## src/rtl/alu_pkg.sv

```systemverilog
// Shared ALU definitions: ALUctr codes, MIPS opcode/funct constants, issue bundle.
// Used by the issue stage and the ALU.
// Pure definitions; no logic, no timing.
package alu_pkg;

    // ALU control codes; BEQ exists for completeness but the ALU does not act on it
    localparam logic [2:0] ALU_ADDU = 3'b000;
    localparam logic [2:0] ALU_SUBU = 3'b001;
    localparam logic [2:0] ALU_ORI  = 3'b010;
    localparam logic [2:0] ALU_LW   = 3'b011;
    localparam logic [2:0] ALU_SW   = 3'b100;
    localparam logic [2:0] ALU_BEQ  = 3'b101;
    localparam logic [2:0] ALU_LUI  = 3'b110;

    localparam logic [5:0] OP_R   = 6'h00;
    localparam logic [5:0] OP_ORI = 6'h0D;
    localparam logic [5:0] OP_LW  = 6'h23;
    localparam logic [5:0] OP_SW  = 6'h2B;
    localparam logic [5:0] OP_BEQ = 6'h04;
    localparam logic [5:0] OP_LUI = 6'h0F;

    localparam logic [5:0] FN_ADDU = 6'h21;
    localparam logic [5:0] FN_SUBU = 6'h23;

    // Everything the EX stage needs for one instruction
    typedef struct packed {
        logic        valid;
        logic [2:0]  alu_ctr;
        logic [31:0] a;
        logic [31:0] b;
        logic [31:0] store_data;
        logic [4:0]  dst;
        logic        regwrite;
        logic        memread;
        logic        memwrite;
        logic        branch;
    } issue_t;

    localparam issue_t ISSUE_BUBBLE = '0;

endpackage

```

## src/rtl/alu_issue_stage_if.sv

```systemverilog
// ID-side inputs and EX-side outputs of the ALU issue stage.
// master = issue stage (drives EX bundle), slave = environment / EX stage.
// Stall/flush flow upstream-in; hazard_stall flows back to IF/ID.
interface alu_issue_stage_if;
    logic        id_valid;
    logic [31:0] id_instr;
    logic [31:0] id_rs_data;
    logic [31:0] id_rt_data;
    logic        stall;
    logic        flush;

    logic        hazard_stall;
    logic        ex_valid;
    logic [2:0]  ex_ALUctr;
    logic [31:0] ex_A;
    logic [31:0] ex_B;
    logic [31:0] ex_store_data;
    logic [4:0]  ex_dst;
    logic        ex_regwrite;
    logic        ex_memread;
    logic        ex_memwrite;
    logic        ex_branch;
    logic        ex_illegal;

    modport master (
        input  id_valid, id_instr, id_rs_data, id_rt_data, stall, flush,
        output hazard_stall, ex_valid, ex_ALUctr, ex_A, ex_B, ex_store_data,
               ex_dst, ex_regwrite, ex_memread, ex_memwrite, ex_branch, ex_illegal
    );

    modport slave (
        output id_valid, id_instr, id_rs_data, id_rt_data, stall, flush,
        input  hazard_stall, ex_valid, ex_ALUctr, ex_A, ex_B, ex_store_data,
               ex_dst, ex_regwrite, ex_memread, ex_memwrite, ex_branch, ex_illegal
    );
endinterface

```

## src/rtl/alu_ctrl_dec.sv

```systemverilog
// Instruction decoder: instr -> ALUctr, operand pair, flags, dst, rt_used, illegal.
// Latency: purely combinational.
// Backpressure: none; the caller decides whether the result is loaded.
module alu_ctrl_dec
    import alu_pkg::*;
(
    input  logic        id_valid,
    input  logic [31:0] instr,
    input  logic [31:0] rs_data,
    input  logic [31:0] rt_data,
    output issue_t      dec,
    output logic        rt_used,
    output logic        illegal
);
    logic [5:0]  opcode;
    logic [5:0]  funct;
    logic [4:0]  rt;
    logic [4:0]  rd;
    logic [15:0] imm;
    issue_t      op_d;
    logic        known;

    assign opcode = instr[31:26];
    assign funct  = instr[5:0];
    assign rt     = instr[20:16];
    assign rd     = instr[15:11];
    assign imm    = instr[15:0];

    // Decode the opcode/funct into the EX bundle; unknown or absent instructions become a bubble
    always_comb begin
        op_d    = ISSUE_BUBBLE;
        known   = 1'b0;
        rt_used = 1'b0;
        op_d.a  = rs_data;
        case (opcode)
            OP_R: begin
                rt_used = 1'b1;
                if (funct == FN_ADDU || funct == FN_SUBU) begin
                    known         = 1'b1;
                    op_d.alu_ctr  = (funct == FN_ADDU) ? ALU_ADDU : ALU_SUBU;
                    op_d.b        = rt_data;
                    op_d.dst      = rd;
                    op_d.regwrite = 1'b1;
                end
            end
            OP_ORI: begin
                known         = 1'b1;
                op_d.alu_ctr  = ALU_ORI;
                op_d.b        = {16'h0, imm};
                op_d.dst      = rt;
                op_d.regwrite = 1'b1;
            end
            OP_LW: begin
                known         = 1'b1;
                op_d.alu_ctr  = ALU_LW;
                op_d.b        = {{16{imm[15]}}, imm};
                op_d.dst      = rt;
                op_d.memread  = 1'b1;
                op_d.regwrite = 1'b1;
            end
            OP_SW: begin
                rt_used         = 1'b1;
                known           = 1'b1;
                op_d.alu_ctr    = ALU_SW;
                op_d.b          = {{16{imm[15]}}, imm};
                op_d.store_data = rt_data;
                op_d.memwrite   = 1'b1;
            end
            OP_BEQ: begin
                // EX tests the SUBU result for zero; the ALU has no dedicated branch op
                rt_used      = 1'b1;
                known        = 1'b1;
                op_d.alu_ctr = ALU_SUBU;
                op_d.b       = rt_data;
                op_d.branch  = 1'b1;
            end
            OP_LUI: begin
                known         = 1'b1;
                op_d.alu_ctr  = ALU_LUI;
                op_d.b        = {imm, 16'h0};
                op_d.dst      = rt;
                op_d.regwrite = 1'b1;
            end
            default: ;
        endcase
        op_d.valid = 1'b1;
        if (op_d.dst == 5'd0) begin
            op_d.regwrite = 1'b0;
        end
        dec     = (id_valid && known) ? op_d : ISSUE_BUBBLE;
        // An all-zero word is the canonical nop, never an illegal instruction
        illegal = id_valid && !known && (instr != 32'd0);
    end
endmodule

```

## src/rtl/alu_issue_stage.sv

```systemverilog
// ID->EX issue stage: decode, load-use hazard detection, ID/EX pipeline register.
// Latency: 1 cycle ID to EX; hazard_stall is combinational.
// Backpressure: stall holds the EX register, flush/hazard insert a bubble (flush > stall > hazard).
module alu_issue_stage
    import alu_pkg::*;
(
    input  logic              clk,
    input  logic              rst_n,
    alu_issue_stage_if.master io
);
    issue_t dec;
    logic   dec_rt_used;
    logic   dec_illegal;
    issue_t ex_d;
    issue_t ex_q;
    logic   illegal_d;
    logic   illegal_q;
    logic   hazard;

    alu_ctrl_dec u_dec (
        .id_valid (io.id_valid),
        .instr    (io.id_instr),
        .rs_data  (io.id_rs_data),
        .rt_data  (io.id_rt_data),
        .dec      (dec),
        .rt_used  (dec_rt_used),
        .illegal  (dec_illegal)
    );

    // Load-use compare against the EX register; deliberately independent of stall/flush
    always_comb begin
        hazard = io.id_valid && ex_q.valid && ex_q.memread && (ex_q.dst != 5'd0) &&
                 ((ex_q.dst == io.id_instr[25:21]) ||
                  (dec_rt_used && (ex_q.dst == io.id_instr[20:16])));
    end

    // Next EX register value by priority; the illegal pulse only fires on an actual load
    always_comb begin
        ex_d      = ex_q;
        illegal_d = 1'b0;
        if (io.flush) begin
            ex_d = ISSUE_BUBBLE;
        end else if (io.stall) begin
            ex_d = ex_q;
        end else if (hazard) begin
            ex_d = ISSUE_BUBBLE;
        end else begin
            ex_d      = dec;
            illegal_d = dec_illegal;
        end
    end

    // ID/EX pipeline register
    always_ff @(posedge clk or negedge rst_n) begin
        if (!rst_n) begin
            ex_q      <= ISSUE_BUBBLE;
            illegal_q <= 1'b0;
        end else begin
            ex_q      <= ex_d;
            illegal_q <= illegal_d;
        end
    end

    assign io.hazard_stall  = hazard;
    assign io.ex_valid      = ex_q.valid;
    assign io.ex_ALUctr     = ex_q.alu_ctr;
    assign io.ex_A          = ex_q.a;
    assign io.ex_B          = ex_q.b;
    assign io.ex_store_data = ex_q.store_data;
    assign io.ex_dst        = ex_q.dst;
    assign io.ex_regwrite   = ex_q.regwrite;
    assign io.ex_memread    = ex_q.memread;
    assign io.ex_memwrite   = ex_q.memwrite;
    assign io.ex_branch     = ex_q.branch;
    assign io.ex_illegal    = illegal_q;
endmodule

```

## src/flat_wrapper.sv

```systemverilog
// flat-port wrapper written by rule: the top's interface ports become plain ports
module alu_issue_stage_flat import alu_pkg::*;
  (clk, rst_n, io_id_valid, io_id_instr, io_id_rs_data, io_id_rt_data, io_stall, io_flush, io_hazard_stall, io_ex_valid, io_ex_ALUctr, io_ex_A, io_ex_B, io_ex_store_data, io_ex_dst, io_ex_regwrite, io_ex_memread, io_ex_memwrite, io_ex_branch, io_ex_illegal);
  alu_issue_stage_if io_i ();
  input  logic clk;
  input  logic rst_n;
  input wire logic [$bits(io_i.id_valid)-1:0] io_id_valid;
  input wire logic [$bits(io_i.id_instr)-1:0] io_id_instr;
  input wire logic [$bits(io_i.id_rs_data)-1:0] io_id_rs_data;
  input wire logic [$bits(io_i.id_rt_data)-1:0] io_id_rt_data;
  input wire logic [$bits(io_i.stall)-1:0] io_stall;
  input wire logic [$bits(io_i.flush)-1:0] io_flush;
  output wire logic [$bits(io_i.hazard_stall)-1:0] io_hazard_stall;
  output wire logic [$bits(io_i.ex_valid)-1:0] io_ex_valid;
  output wire logic [$bits(io_i.ex_ALUctr)-1:0] io_ex_ALUctr;
  output wire logic [$bits(io_i.ex_A)-1:0] io_ex_A;
  output wire logic [$bits(io_i.ex_B)-1:0] io_ex_B;
  output wire logic [$bits(io_i.ex_store_data)-1:0] io_ex_store_data;
  output wire logic [$bits(io_i.ex_dst)-1:0] io_ex_dst;
  output wire logic [$bits(io_i.ex_regwrite)-1:0] io_ex_regwrite;
  output wire logic [$bits(io_i.ex_memread)-1:0] io_ex_memread;
  output wire logic [$bits(io_i.ex_memwrite)-1:0] io_ex_memwrite;
  output wire logic [$bits(io_i.ex_branch)-1:0] io_ex_branch;
  output wire logic [$bits(io_i.ex_illegal)-1:0] io_ex_illegal;
  assign io_i.id_valid = io_id_valid;
  assign io_i.id_instr = io_id_instr;
  assign io_i.id_rs_data = io_id_rs_data;
  assign io_i.id_rt_data = io_id_rt_data;
  assign io_i.stall = io_stall;
  assign io_i.flush = io_flush;
  assign io_hazard_stall = io_i.hazard_stall;
  assign io_ex_valid = io_i.ex_valid;
  assign io_ex_ALUctr = io_i.ex_ALUctr;
  assign io_ex_A = io_i.ex_A;
  assign io_ex_B = io_i.ex_B;
  assign io_ex_store_data = io_i.ex_store_data;
  assign io_ex_dst = io_i.ex_dst;
  assign io_ex_regwrite = io_i.ex_regwrite;
  assign io_ex_memread = io_i.ex_memread;
  assign io_ex_memwrite = io_i.ex_memwrite;
  assign io_ex_branch = io_i.ex_branch;
  assign io_ex_illegal = io_i.ex_illegal;
  alu_issue_stage u_core (.clk(clk), .rst_n(rst_n), .io(io_i));
endmodule
```

## config.mk

```make
export PLATFORM = ihp-sg13g2
export DESIGN_NAME = alu_issue_stage_flat
export DESIGN_NICKNAME = d
export VERILOG_FILES = /design/src/rtl/alu_pkg.sv /design/src/rtl/alu_issue_stage_if.sv /design/src/rtl/alu_ctrl_dec.sv /design/src/rtl/alu_issue_stage.sv /design/src/flat_wrapper.sv
export SDC_FILE = /design/constraint.sdc
export NUM_CORES = 1
export LEC_CHECK = 0
export BUFFER_PORTS_ARGS = -buffer_cell sg13g2_buf_2
export CAP_MARGIN = 0
export CORE_ASPECT_RATIO = 0.6
export CORE_MARGIN = 20
export CORE_UTILIZATION = 43
export CTS_BUF_LIST = sg13g2_buf_4
export CTS_CLUSTER_DIAMETER = 50
export DETAILED_ROUTE_END_ITERATION = 10
export PLACE_DENSITY = 0.69
export SLEW_MARGIN = 20
export SYNTH_ARGS = -nofsm -noshare
export SYNTH_HDL_FRONTEND = slang
export SYNTH_HIERARCHICAL = 1
export SYNTH_SLANG_ARGS = --single-unit
```

## constraint.sdc

```tcl
create_clock -name clk -period 4.8 [get_ports clk]
set_input_delay 0.96 -clock clk [delete_from_list [all_inputs] [get_ports clk]]
set_output_delay 0.96 -clock clk [all_outputs]
set_load 0.01 [all_outputs]
```

==> impl_results.md, run 1 <==
- Status: finished, violations left
- Failing checks: fanout limit
- Drt wl/cell: 29.4 um
- Tot GR Track Use: 9.69%
- CTS Root Cell: buf_4
- Power Dens Cells: 114 nW/um^2
- Place WS: approximately 1.7 ns
- Antenna Cells: 0
- Clock slew at reported path FFs: 0.05 ns
- Cell types occupying the most area after synthesis: dfrbpq_1 (40%), a21oi_1 (9.5%), o21ai_1 (8.2%), nor2b_1 (7.5%), nand2_1 (6.3%)
- Post-synth top area cell: dfrbpq_1
- Post-Route WL: 34900 um
- Setup violations, final: 0
- Final core occ: 50.1%
- Clock sink total: 110
- Final cell count without fillers: 1187
- P&R area growth vs syn: 12.8%
- Worst relative slew slack: 77.3%
- Largest net degree at the start of global routing: 17
- Sw Share: 17.4%
- Internal power: 1.41 mW
- Tmin final: about 3.2 ns
- Sequential-to-total area share from yosys stat: 40.5%
- Flop pwr share: 72.4%
- Setup ws final: approximately 1.6 ns
- Setup TNS: 0 ns
- Final #Nets: 1288
- CTS tree: done
- # rows: 35
- Register bit count reported by yosys: 110
- Critical path class: in -> out
- Clk_skew: 0.0125 ns
- Vias post-DR: 7171
- RSZ-0062 raised after global routing: no
- Post-DP HPWL: 28900 um
- Syn Nets: 1015
- Clock power share: 20.2%
- F_max: about 310 MHz
- P_sw: 297 uW
- Drt first pass iters: 5
- Final Cycle Share: 66.5%
- Clock Tree Buf Depth: 2
- Share of cells above drive strength 1: 24.5%
- Core box area: 30000 um^2
- Routed Antenna Nets: 0
- Yosys top cell area share: about 40%
- Req. time, crit path: between 3 and 4 ns
- Vias in the first global route: about 7500
- # Taps: 0
- Combinational power share: 7.4%
- Initial core utilization: 44.4%
- Ports: 212
- Max-fanout violation count: 1
- Final instance area: 15000 um^2
- Crit Path Max Fanout: 7
- Htree depth: 4
- Cts bufs inserted: 17
- Worst-Margin Slew: 0.569 ns
- CP arrival: 2.23 ns
- Mapped Area: 13300 um^2
- Remaining global-route overflow: 0
- Setup bufs post-CTS: 0
- DR iter-0 viols: 343
- CP Capture Type: output port
- Area after DPL: 14800 um^2
- Port bufs: 211
- First-pass GRT wire length: 52800 um
- Chip width: 267 um
- Clock latency on the worst-skew pair: between 0.3 and 0.4 ns
- Hold WC Path Type: reg -> reg
- YS warnings: 5
- Post-Synthesis Cells: 914
- Max VDD drop: ~2 mV
- Total power after layout: 1.71 mW
- Hold-fix buffers, CTS: 0
- PostCTS Resize Cnt: 0
- Number of failing hold endpoints at the final stage: 0
- Die area: roughly 47000 um^2
- Max-slew violations: 0
- Static leakage: between 900 and 1000 nW
- # DRC: 0
- Vias per cell: approximately 6
- Routability cong.: roughly 0.54
- Placed insts: around 1200
- Die H: about 180 um
- Initial antenna violation count: 0
- CP Launch Type: input port
- Post-Syn Area per Cell: around 15 um^2
- Max-cap violation count: 0
- Netlist cell types: 31
- Hold Slack: 0.307 ns
## sequential cells by signal, summed over array words and instances, names as in the netlist
signal                   cells
u_core/io.ex_memwrite        1
u_core/io.ex_dst             5
u_core/io.ex_valid           1
u_core/io.ex_branch          1
u_core/io.ex_ALUctr          3
u_core/io.ex_memread         1
u_core/io.ex_B              32
u_core/io.ex_A              32
u_core/io.ex_illegal         1
u_core/io.ex_regwrite        1
u_core/io.ex_store_data     32
## layer usage
metal / track usage, % / routed length, um / vias to the layer above / share of wire [%]
Metal3: 16.4 / 16500 / 175 / 47
Metal5: 0 / 39 / - / 0.11
Metal2: 22.9 / 17300 / 3323 / 49
Metal1: - / - / 3669 / -
Metal4: 0.252 / 1130 / 4 / 3.2
## final cells by class
cell class / count / area (um^2)
fillers: 1849 / 15000
multi-input cells: 674 / 6260
flip-flops and latches: 110 / 5390
repair buffers: 345 / 2890
clock buffers: 17 / 247
inverters: 39 / 212
clock inverters: 2 / 10.9
## power by group through the flow
stage	registers (mW)	logic (mW)	clock network (mW)
6_report	1.24	0.127	0.345
3_3_place_gp	1.26	0.125	0
2_1_floorplan	1.26	0.0614	0
5_1_grt	1.23	0.139	0.380
3_5_place_dp	1.26	0.126	0
4_1_cts	1.23	0.127	0.348
## layout by cell type, fill, tap and decap left out, types with 4 or more instances in the layout
cell type and n:
a21oi_1 140, a21oi_2 25, and2_1 33, buf_1 134, buf_2 211, buf_4 17
dfrbpq_1 110, inv_1 41, nand2_1 115, nand3_1 48, nor2_1 5, nor2_2 34
nor2b_1 110, nor3_1 4, nor4_1 6, o21ai_1 120, or4_1 6, xor2_1 9
## worst paths after layout
kind | from | endpoint | slack [ns] | cells past startpoint
setup / recovery | io_id_instr[28] | io_hazard_stall | 1.61 | 8
hold / removal | u_core/io.ex_A[15]$_DFFE_PN0P_ | u_core/io.ex_A[15]$_DFFE_PN0P_ | 0.31 | 2
setup reg to reg | u_core/io.ex_dst[0]$_DFFE_PN0P_ | u_core/io.ex_B[10]$_DFFE_PN0P_ | 2.78 | 9
hold reg to reg | u_core/io.ex_A[15]$_DFFE_PN0P_ | u_core/io.ex_A[15]$_DFFE_PN0P_ | 0.31 | 2
max in group asynchronous | rst_n | u_core/io.ex_store_data[3]$_DFFE_PN0P_ | 2.72 | 6
min in group asynchronous | rst_n | u_core/io.ex_B[25]$_DFFE_PN0P_ | 0.86 | 1
## critical path, stage by stage
cell	delay [ns]
buf_2	0.09
nand3b_1	0.24
nor2_1	0.23
a21o_1	0.17
and2_1	0.09
a22oi_1	0.18
nor2_1	0.13
buf_2	0.14
## synthesized netlist by cell type
| cell | count |
|---|---|
| nor2_2 | 34 |
| buf_8 | 19 |
| nor2_1 | 5 |
| nor3_1 | 4 |
| dfrbpq_1 | 110 |
| inv_1 | 39 |
| nand3b_1 | 2 |
| or2_1 | 2 |
| buf_16 | 11 |
| buf_4 | 4 |
| or4_1 | 6 |
| and2_1 | 33 |
| and3_1 | 2 |
| nand4_1 | 2 |
| a22oi_1 | 2 |
| nor4_2 | 2 |
| xnor2_1 | 1 |
| nor4_1 | 6 |
| nand3_1 | 48 |
| o21ai_1 | 120 |
| buf_1 | 44 |
| a221oi_1 | 1 |
| nor2b_1 | 110 |
| xor2_1 | 9 |
| nand2_1 | 115 |
| a21o_1 | 1 |
| nand2b_1 | 2 |
| a21oi_2 | 25 |
| buf_2 | 13 |
| nor3_2 | 2 |
| a21oi_1 | 140 |
## logic make-up (layout without fill, tap and decap cells)
family / after synthesis / after routing / synth area share, %
buffers and inverters: 130 / 403 / 12.4
flip-flops: 110 / 110 / 40.5
XOR/XNOR: 10 / 10 / 1.09
AND/OR/NAND/NOR: 375 / 375 / 25.2
AO/OA/AOI/OAI: 289 / 289 / 20.8
No activity file was read; power rests on OpenSTA's default activity.
==> run 2, diff against run 1 <==
clock period = 3.1 ns   (was 4.8 ns; I/O delays follow)
==> impl_results.md, run 2 (synthesis gave the netlist of run 1 again) <==
- FILL cells: approximately 1900
- Drt first pass iters: 4
- Tmin final: 2.43 ns
- Ports: 212
- Clk_skew: 0.0118 ns
- CTS tree: done
- Vias in the first global route: between 7000 and 8000
- Worst-Margin Slew: roughly 0.55 ns
- R2r startpoint: u_core/io.ex_dst[3]$_DFFE_PN0P_
- Req. time, crit path: 2.48 ns
- Clock slew at reported path FFs: 0.05 ns
- Port bufs: 211
- Flop pwr share: 72.5%
- Max-cap violation count: 0
- Static leakage: 981 nW
- Setup bufs post-CTS: 0
- Number of failing hold endpoints at the final stage: 0
- Crit Path Max Fanout: 6
- Power Dens Cells: 175 nW/um^2
- Worst Hold Depth: 2
- Final Cycle Share: 78.3%
- CTS Root Cell: buf_4
- # Taps: 0
- Antenna Cells: 0
- Die H: 176 um
- Post-DP HPWL: roughly 29000 um
- Clock power share: between 15 and 20%
- Final instance area: 15100 um^2
- Max-slew violations: 0
- Initial antenna violation count: 0
- R2r setup slk: about 1.2 ns
- Cts bufs inserted: 17
- Sw Share: 17.2%
- Core box area: 30000 um^2
- Initial core utilization: between 40% and 50%
- Final #Nets: ~1300
- Hold WC Path Type: reg -> reg
- Htree depth: 4
- Combinational power share: 7.6%
- Worst relative slew slack: slightly below 80%
- Vias post-DR: 7296
- CP Launch Type: input port
- # rows: 35
- Largest stage delay on the critical path: 0.24 ns
- Largest net degree at the start of global routing: 17
- Most frequent cells in the layout: buf_2 (216), a21oi_1 (140), buf_1 (135)
- F_max: 412 MHz
- Share of cells above drive strength 1: 24.8%
- Area after DPL: 14800 um^2
- Max VDD drop: 2.70 mV
- Hold Crit Endpoint: u_core/io.ex_ALUctr[0]$_DFFE_PN0P_
- Chip width: 267 um
- Status: finished, violations left
- Hold-fix buffers, CTS: 0
- Internal power: 2.18 mW
- Critical Path, Cell by Cell: buf_2 > nand3b_1 > nor2_1 > a21o_1 > and2_1 > a22oi_1 > nor2_1 > buf_2
- DR iter-0 viols: 379
- Place WS: 0.494 ns
- Most common cell after layout, fill and taps aside: buf_2
- Critical path class: in -> out
- Clock latency on the worst-skew pair: 0.32 ns
- Setup ws final: 0.674 ns
- Routed Antenna Nets: 0
- Remaining global-route overflow: 0
- P&R area growth vs syn: 13.2%
- Clock Tree Buf Depth: 2
- Crit Reg-Reg Endpoint: u_core/io.ex_A[0]$_DFFE_PN0P_
- Post-Route WL: 35600 um
- PostCTS Resize Cnt: 0
- Setup TNS: 0 ns
- RSZ-0062 raised after global routing: no
- Max-fanout violation count: 1
- Failing checks: fanout limit
- First-pass GRT wire length: 53000 um
- Reg2Reg Depth: 9
- Drt wl/cell: 29.8 um
- Clock sink total: 110
- Tot GR Track Use: 9.83%
- Setup violations, final: 0
- Die area: 47100 um^2
- Routability cong.: 0.544
- HP Start: u_core/io.ex_ALUctr[0]$_DFFE_PN0P_
- CP Capture Type: output port
- Vias per cell: 6.12
- CP arrival: 1.81 ns
- # DRC: 0
- Crit path max-delay cell type: nand3b_1
- P_sw: about 450 uW
[run 2: changes by cell type in the layout (fill, tap and decap cells not counted)]
cell	delta
buf_2	+5
buf_1	+1
[run 2: final cells by class]
class                           count  area (um^2)  area share (%)
Multi-Input combinational cell    674         6260            41.6
Sequential cell                   110         5390            35.8
Timing Repair Buffer              351         2940            19.5
Clock buffer                       17          247            1.64
Inverter                           39          212            1.41
Clock inverter                      2         10.9          0.0723
[run 2: worst max path at each step]
stage | startpoint | end | slack [ns]
floorplan | io_id_instr[26] | io_hazard_stall | 0.77
global placement | io_id_instr[28] | u_core/io.ex_A[1]$_DFFE_PN0P_ | 0.60
detailed placement | io_id_instr[28] | u_core/io.ex_A[0]$_DFFE_PN0P_ | 0.49
CTS | io_id_instr[28] | io_hazard_stall | 0.68
global route | io_id_instr[28] | io_hazard_stall | 0.54
finish | io_id_instr[28] | io_hazard_stall | 0.67
[run 2: critical path: cells and delay by family]
| family | cells | cell delay [ns] |
|---|---|---|
| simple gates | 4 | 0.66 |
| compound gates | 2 | 0.30 |
| buf+inv | 2 | 0.22 |
[run 2: metal layers]
metal	vias to the layer above	wire, um	global-route usage [%]	share of wire, %
Metal5	-	36	0	0.10
Metal4	3	1030	0.0653	2.9
Metal3	178	16500	16.4	47
Metal2	3432	17900	23.7	50
Metal1	3683	-	-	-
[run 2: power groups by stage]
| stage | registers [mW] | clock network (mW) | logic, mW |
|---|---|---|---|
| after floorplan | 1.95 | 0 | 0.0950 |
| after global placement | 1.94 | 0 | 0.196 |
| after detailed placement | 1.94 | 0 | 0.197 |
| after CTS | 1.91 | 0.538 | 0.197 |
| after global routing | 1.91 | 0.586 | 0.218 |
| final | 1.91 | 0.525 | 0.199 |
[run 2: metrics by stage]
stage                     total power, mW  instances  hold slack, ns  util [%]
after floorplan                      2.04        914           0.310         -
after global placement               2.14       1174           0.292      49.4
after detailed placement             2.14       1174           0.295      49.4
after CTS                            2.65       1193           0.310      50.2
after global routing                 2.71       1193           0.329      50.2
final                                2.64       1193           0.307      50.2
==> run 3, diff against run 2 <==
clock period = 2.3 ns   (was 3.1 ns; I/O delays follow)
==> impl_results.md, run 3 (synthesis gave the netlist of run 1 again) <==
- Max-fanout violation count: 1
- Post-DP HPWL: 29300 um
- Vias per cell: 5.97
- HP Start: u_core/io.ex_B[6]$_DFFE_PN0P_
- DR iter-0 viols: 301
- R2r startpoint: u_core/io.ex_dst[1]$_DFFE_PN0P_
- Hold-fix buffers, CTS: 0
- Setup bufs post-CTS: 0
- CP arrival: 1.53 ns
- Worst Hold Depth: 2
- Number of failing hold endpoints at the final stage: 0
- CP bufs+invs: 2
- Req. time, crit path: 1.84 ns
- Sw Share: 16.9%
- Hold WC Path Type: reg -> reg
- CTS tree: done
- Vias in the first global route: 7431
- Initial antenna violation count: 0
- Max-cap violation count: 0
- Max-slew violations: 0
- Drt first pass iters: 4
- Ports: 212
- Routed Antenna Nets: 0
- Post-Route WL: 35100 um
- Crit Reg-Reg Endpoint: u_core/io.ex_A[2]$_DFFE_PN0P_
- Internal power: a little under 3 mW
- Antenna Cells: 0
- Critical path class: in -> out
- Reg2Reg Depth: 8
- CTS Root Cell: buf_4
- Flop pwr share: 72.8%
- Clk_skew: 0.00619 ns
- Largest stage delay on the critical path: around 0.28 ns
- Most frequent cells in the layout: buf_2 (216), buf_1 (154), a21oi_1 (140)
- Clock latency on the worst-skew pair: 0.30 ns
- Failing checks: fanout limit
- Most common cell after layout, fill and taps aside: buf_2
- Critical Path, Cell by Cell: buf_2 > or4_1 > nor2_1 > a21o_1 > and2_1 > a22oi_1 > nor2_1 > buf_2
- Combinational power share: 7.7%
- # DRC: 0
- CP delay by family, top: simple AND/OR/NAND/NOR gates
- Final core occ: 50.8%
- Chip width: 267 um
- Area after DPL: 15000 um^2
- Crit path max-delay cell type: or4_1
- Clock Tree Buf Depth: 2
- Largest net degree at the start of global routing: 17
- Multi-input logic area: 6260 um^2
- RSZ-0062 raised after global routing: no
- Final Cycle Share: 86.7%
- CP Launch Type: input port
- R2r setup slk: 0.56 ns
- Status: finished, violations left
- Final instance area: 15200 um^2
- First-pass GRT wire length: 52000 um
- Crit Path Max Fanout: 5
- Remaining global-route overflow: 0
- CP Capture Type: output port
- Die area: 47100 um^2
- Initial core utilization: 44.4%
- Clock slew at reported path FFs: 0.05 ns
- # Taps: 0
- Die H: ~180 um
- F_max: between 500 and 600 MHz
- Setup violations, final: 0
- Max VDD drop: 9.67 mV
- P_sw: 597 uW
- Reg area: 5390 um^2
- Share of cells above drive strength 1: 24.5%
- Clock power share: 19.5%
- PostCTS Resize Cnt: 0
- Total power after layout: 3.55 mW
- Cts bufs inserted: 17
- FILL cells: 1860
- Setup TNS: 0 ns
- Worst-Margin Slew: 0.320 ns
- Tot GR Track Use: about a tenth
- Worst relative slew slack: 87.2%
- Tmin final: 1.99 ns
- Core box area: ~30000 um^2
- Htree depth: 4
- Drt wl/cell: 28.9 um
- P&R area growth vs syn: 14.3%
- Routability cong.: about 0.55
- Hold Crit Endpoint: u_core/io.ex_B[6]$_DFFE_PN0P_
- # rows: 35
- Final #Nets: 1314
- Clock sink total: 110
- Power Dens Cells: 233 nW/um^2
- Port bufs: 211
- Vias post-DR: 7247
- Static leakage: about 1000 nW
[run 3: changes by cell type in the layout (fill, tap and decap cells not counted), sizes merged]
cell and delta:
buf +20
[run 3: cell type report]
| type | count | area share [%] |
|---|---|---|
| sequential | 110 | 35.4 |
| inverter | 39 | 1.40 |
| clock buffer | 17 | 1.62 |
| clock inverter | 2 | 0.0716 |
| multi-input combinational | 674 | 41.2 |
| timing repair buffer | 371 | 20.3 |
[run 3: how the worst max path moves through the flow]
stage | startpoint | endpoint | slack, ns | cells past startpoint
6_report | io_id_instr[27] | io_hazard_stall | 0.31 | 8
5_1_grt | io_id_instr[26] | io_hazard_stall | 0.22 | 8
4_1_cts | io_id_instr[27] | io_hazard_stall | 0.31 | 8
3_5_place_dp | io_id_instr[27] | u_core/io.ex_A[2]$_DFFE_PN0P_ | 0.15 | 11
3_3_place_gp | io_id_instr[27] | u_core/io.ex_A[1]$_DFFE_PN0P_ | 0.27 | 11
2_1_floorplan | io_id_instr[26] | io_hazard_stall | 0.29 | 10
[run 3: metrics by stage]
stage / instances / hold WS, ns / setup slack, ns
6_report: 1213 / 0.307 / 0.306
5_1_grt: 1213 / 0.289 / 0.222
4_1_cts: 1213 / 0.308 / 0.310
3_5_place_dp: 1194 / 0.294 / 0.148
3_3_place_gp: 1194 / 0.292 / 0.272
2_1_floorplan: 914 / 0.310 / 0.292
[run 3: metal layers]
| metal | global-route usage (%) | share of wire [%] | vias to the layer above | wire length [um] |
|---|---|---|---|---|
| Metal3 | 16.2 | 47 | 154 | 16300 |
| Metal5 | 0 | 0.074 | - | 26 |
| Metal4 | 0 | 2.6 | 4 | 917 |
| Metal2 | 22.9 | 51 | 3363 | 17800 |
| Metal1 | - | - | 3726 | - |
[run 3: worst reg2reg max path: cells and delay by family, from the launching register on]
kind	cells	stage delay [ns]
flops	1	0.29
simple gates	1	0.07
buf+inv	3	0.67
xor+xnor	1	0.18
compound gates	3	0.41
[run 3: power groups by stage]
| stage | clock network (mW) | logic (mW) | registers (mW) |
|---|---|---|---|
| finish | 0.692 | 0.273 | 2.58 |
| global route | 0.772 | 0.298 | 2.57 |
| floorplan | 0 | 0.128 | 2.62 |
| CTS | 0.714 | 0.271 | 2.58 |
| detailed placement | 0 | 0.270 | 2.62 |
| global placement | 0 | 0.269 | 2.62 |
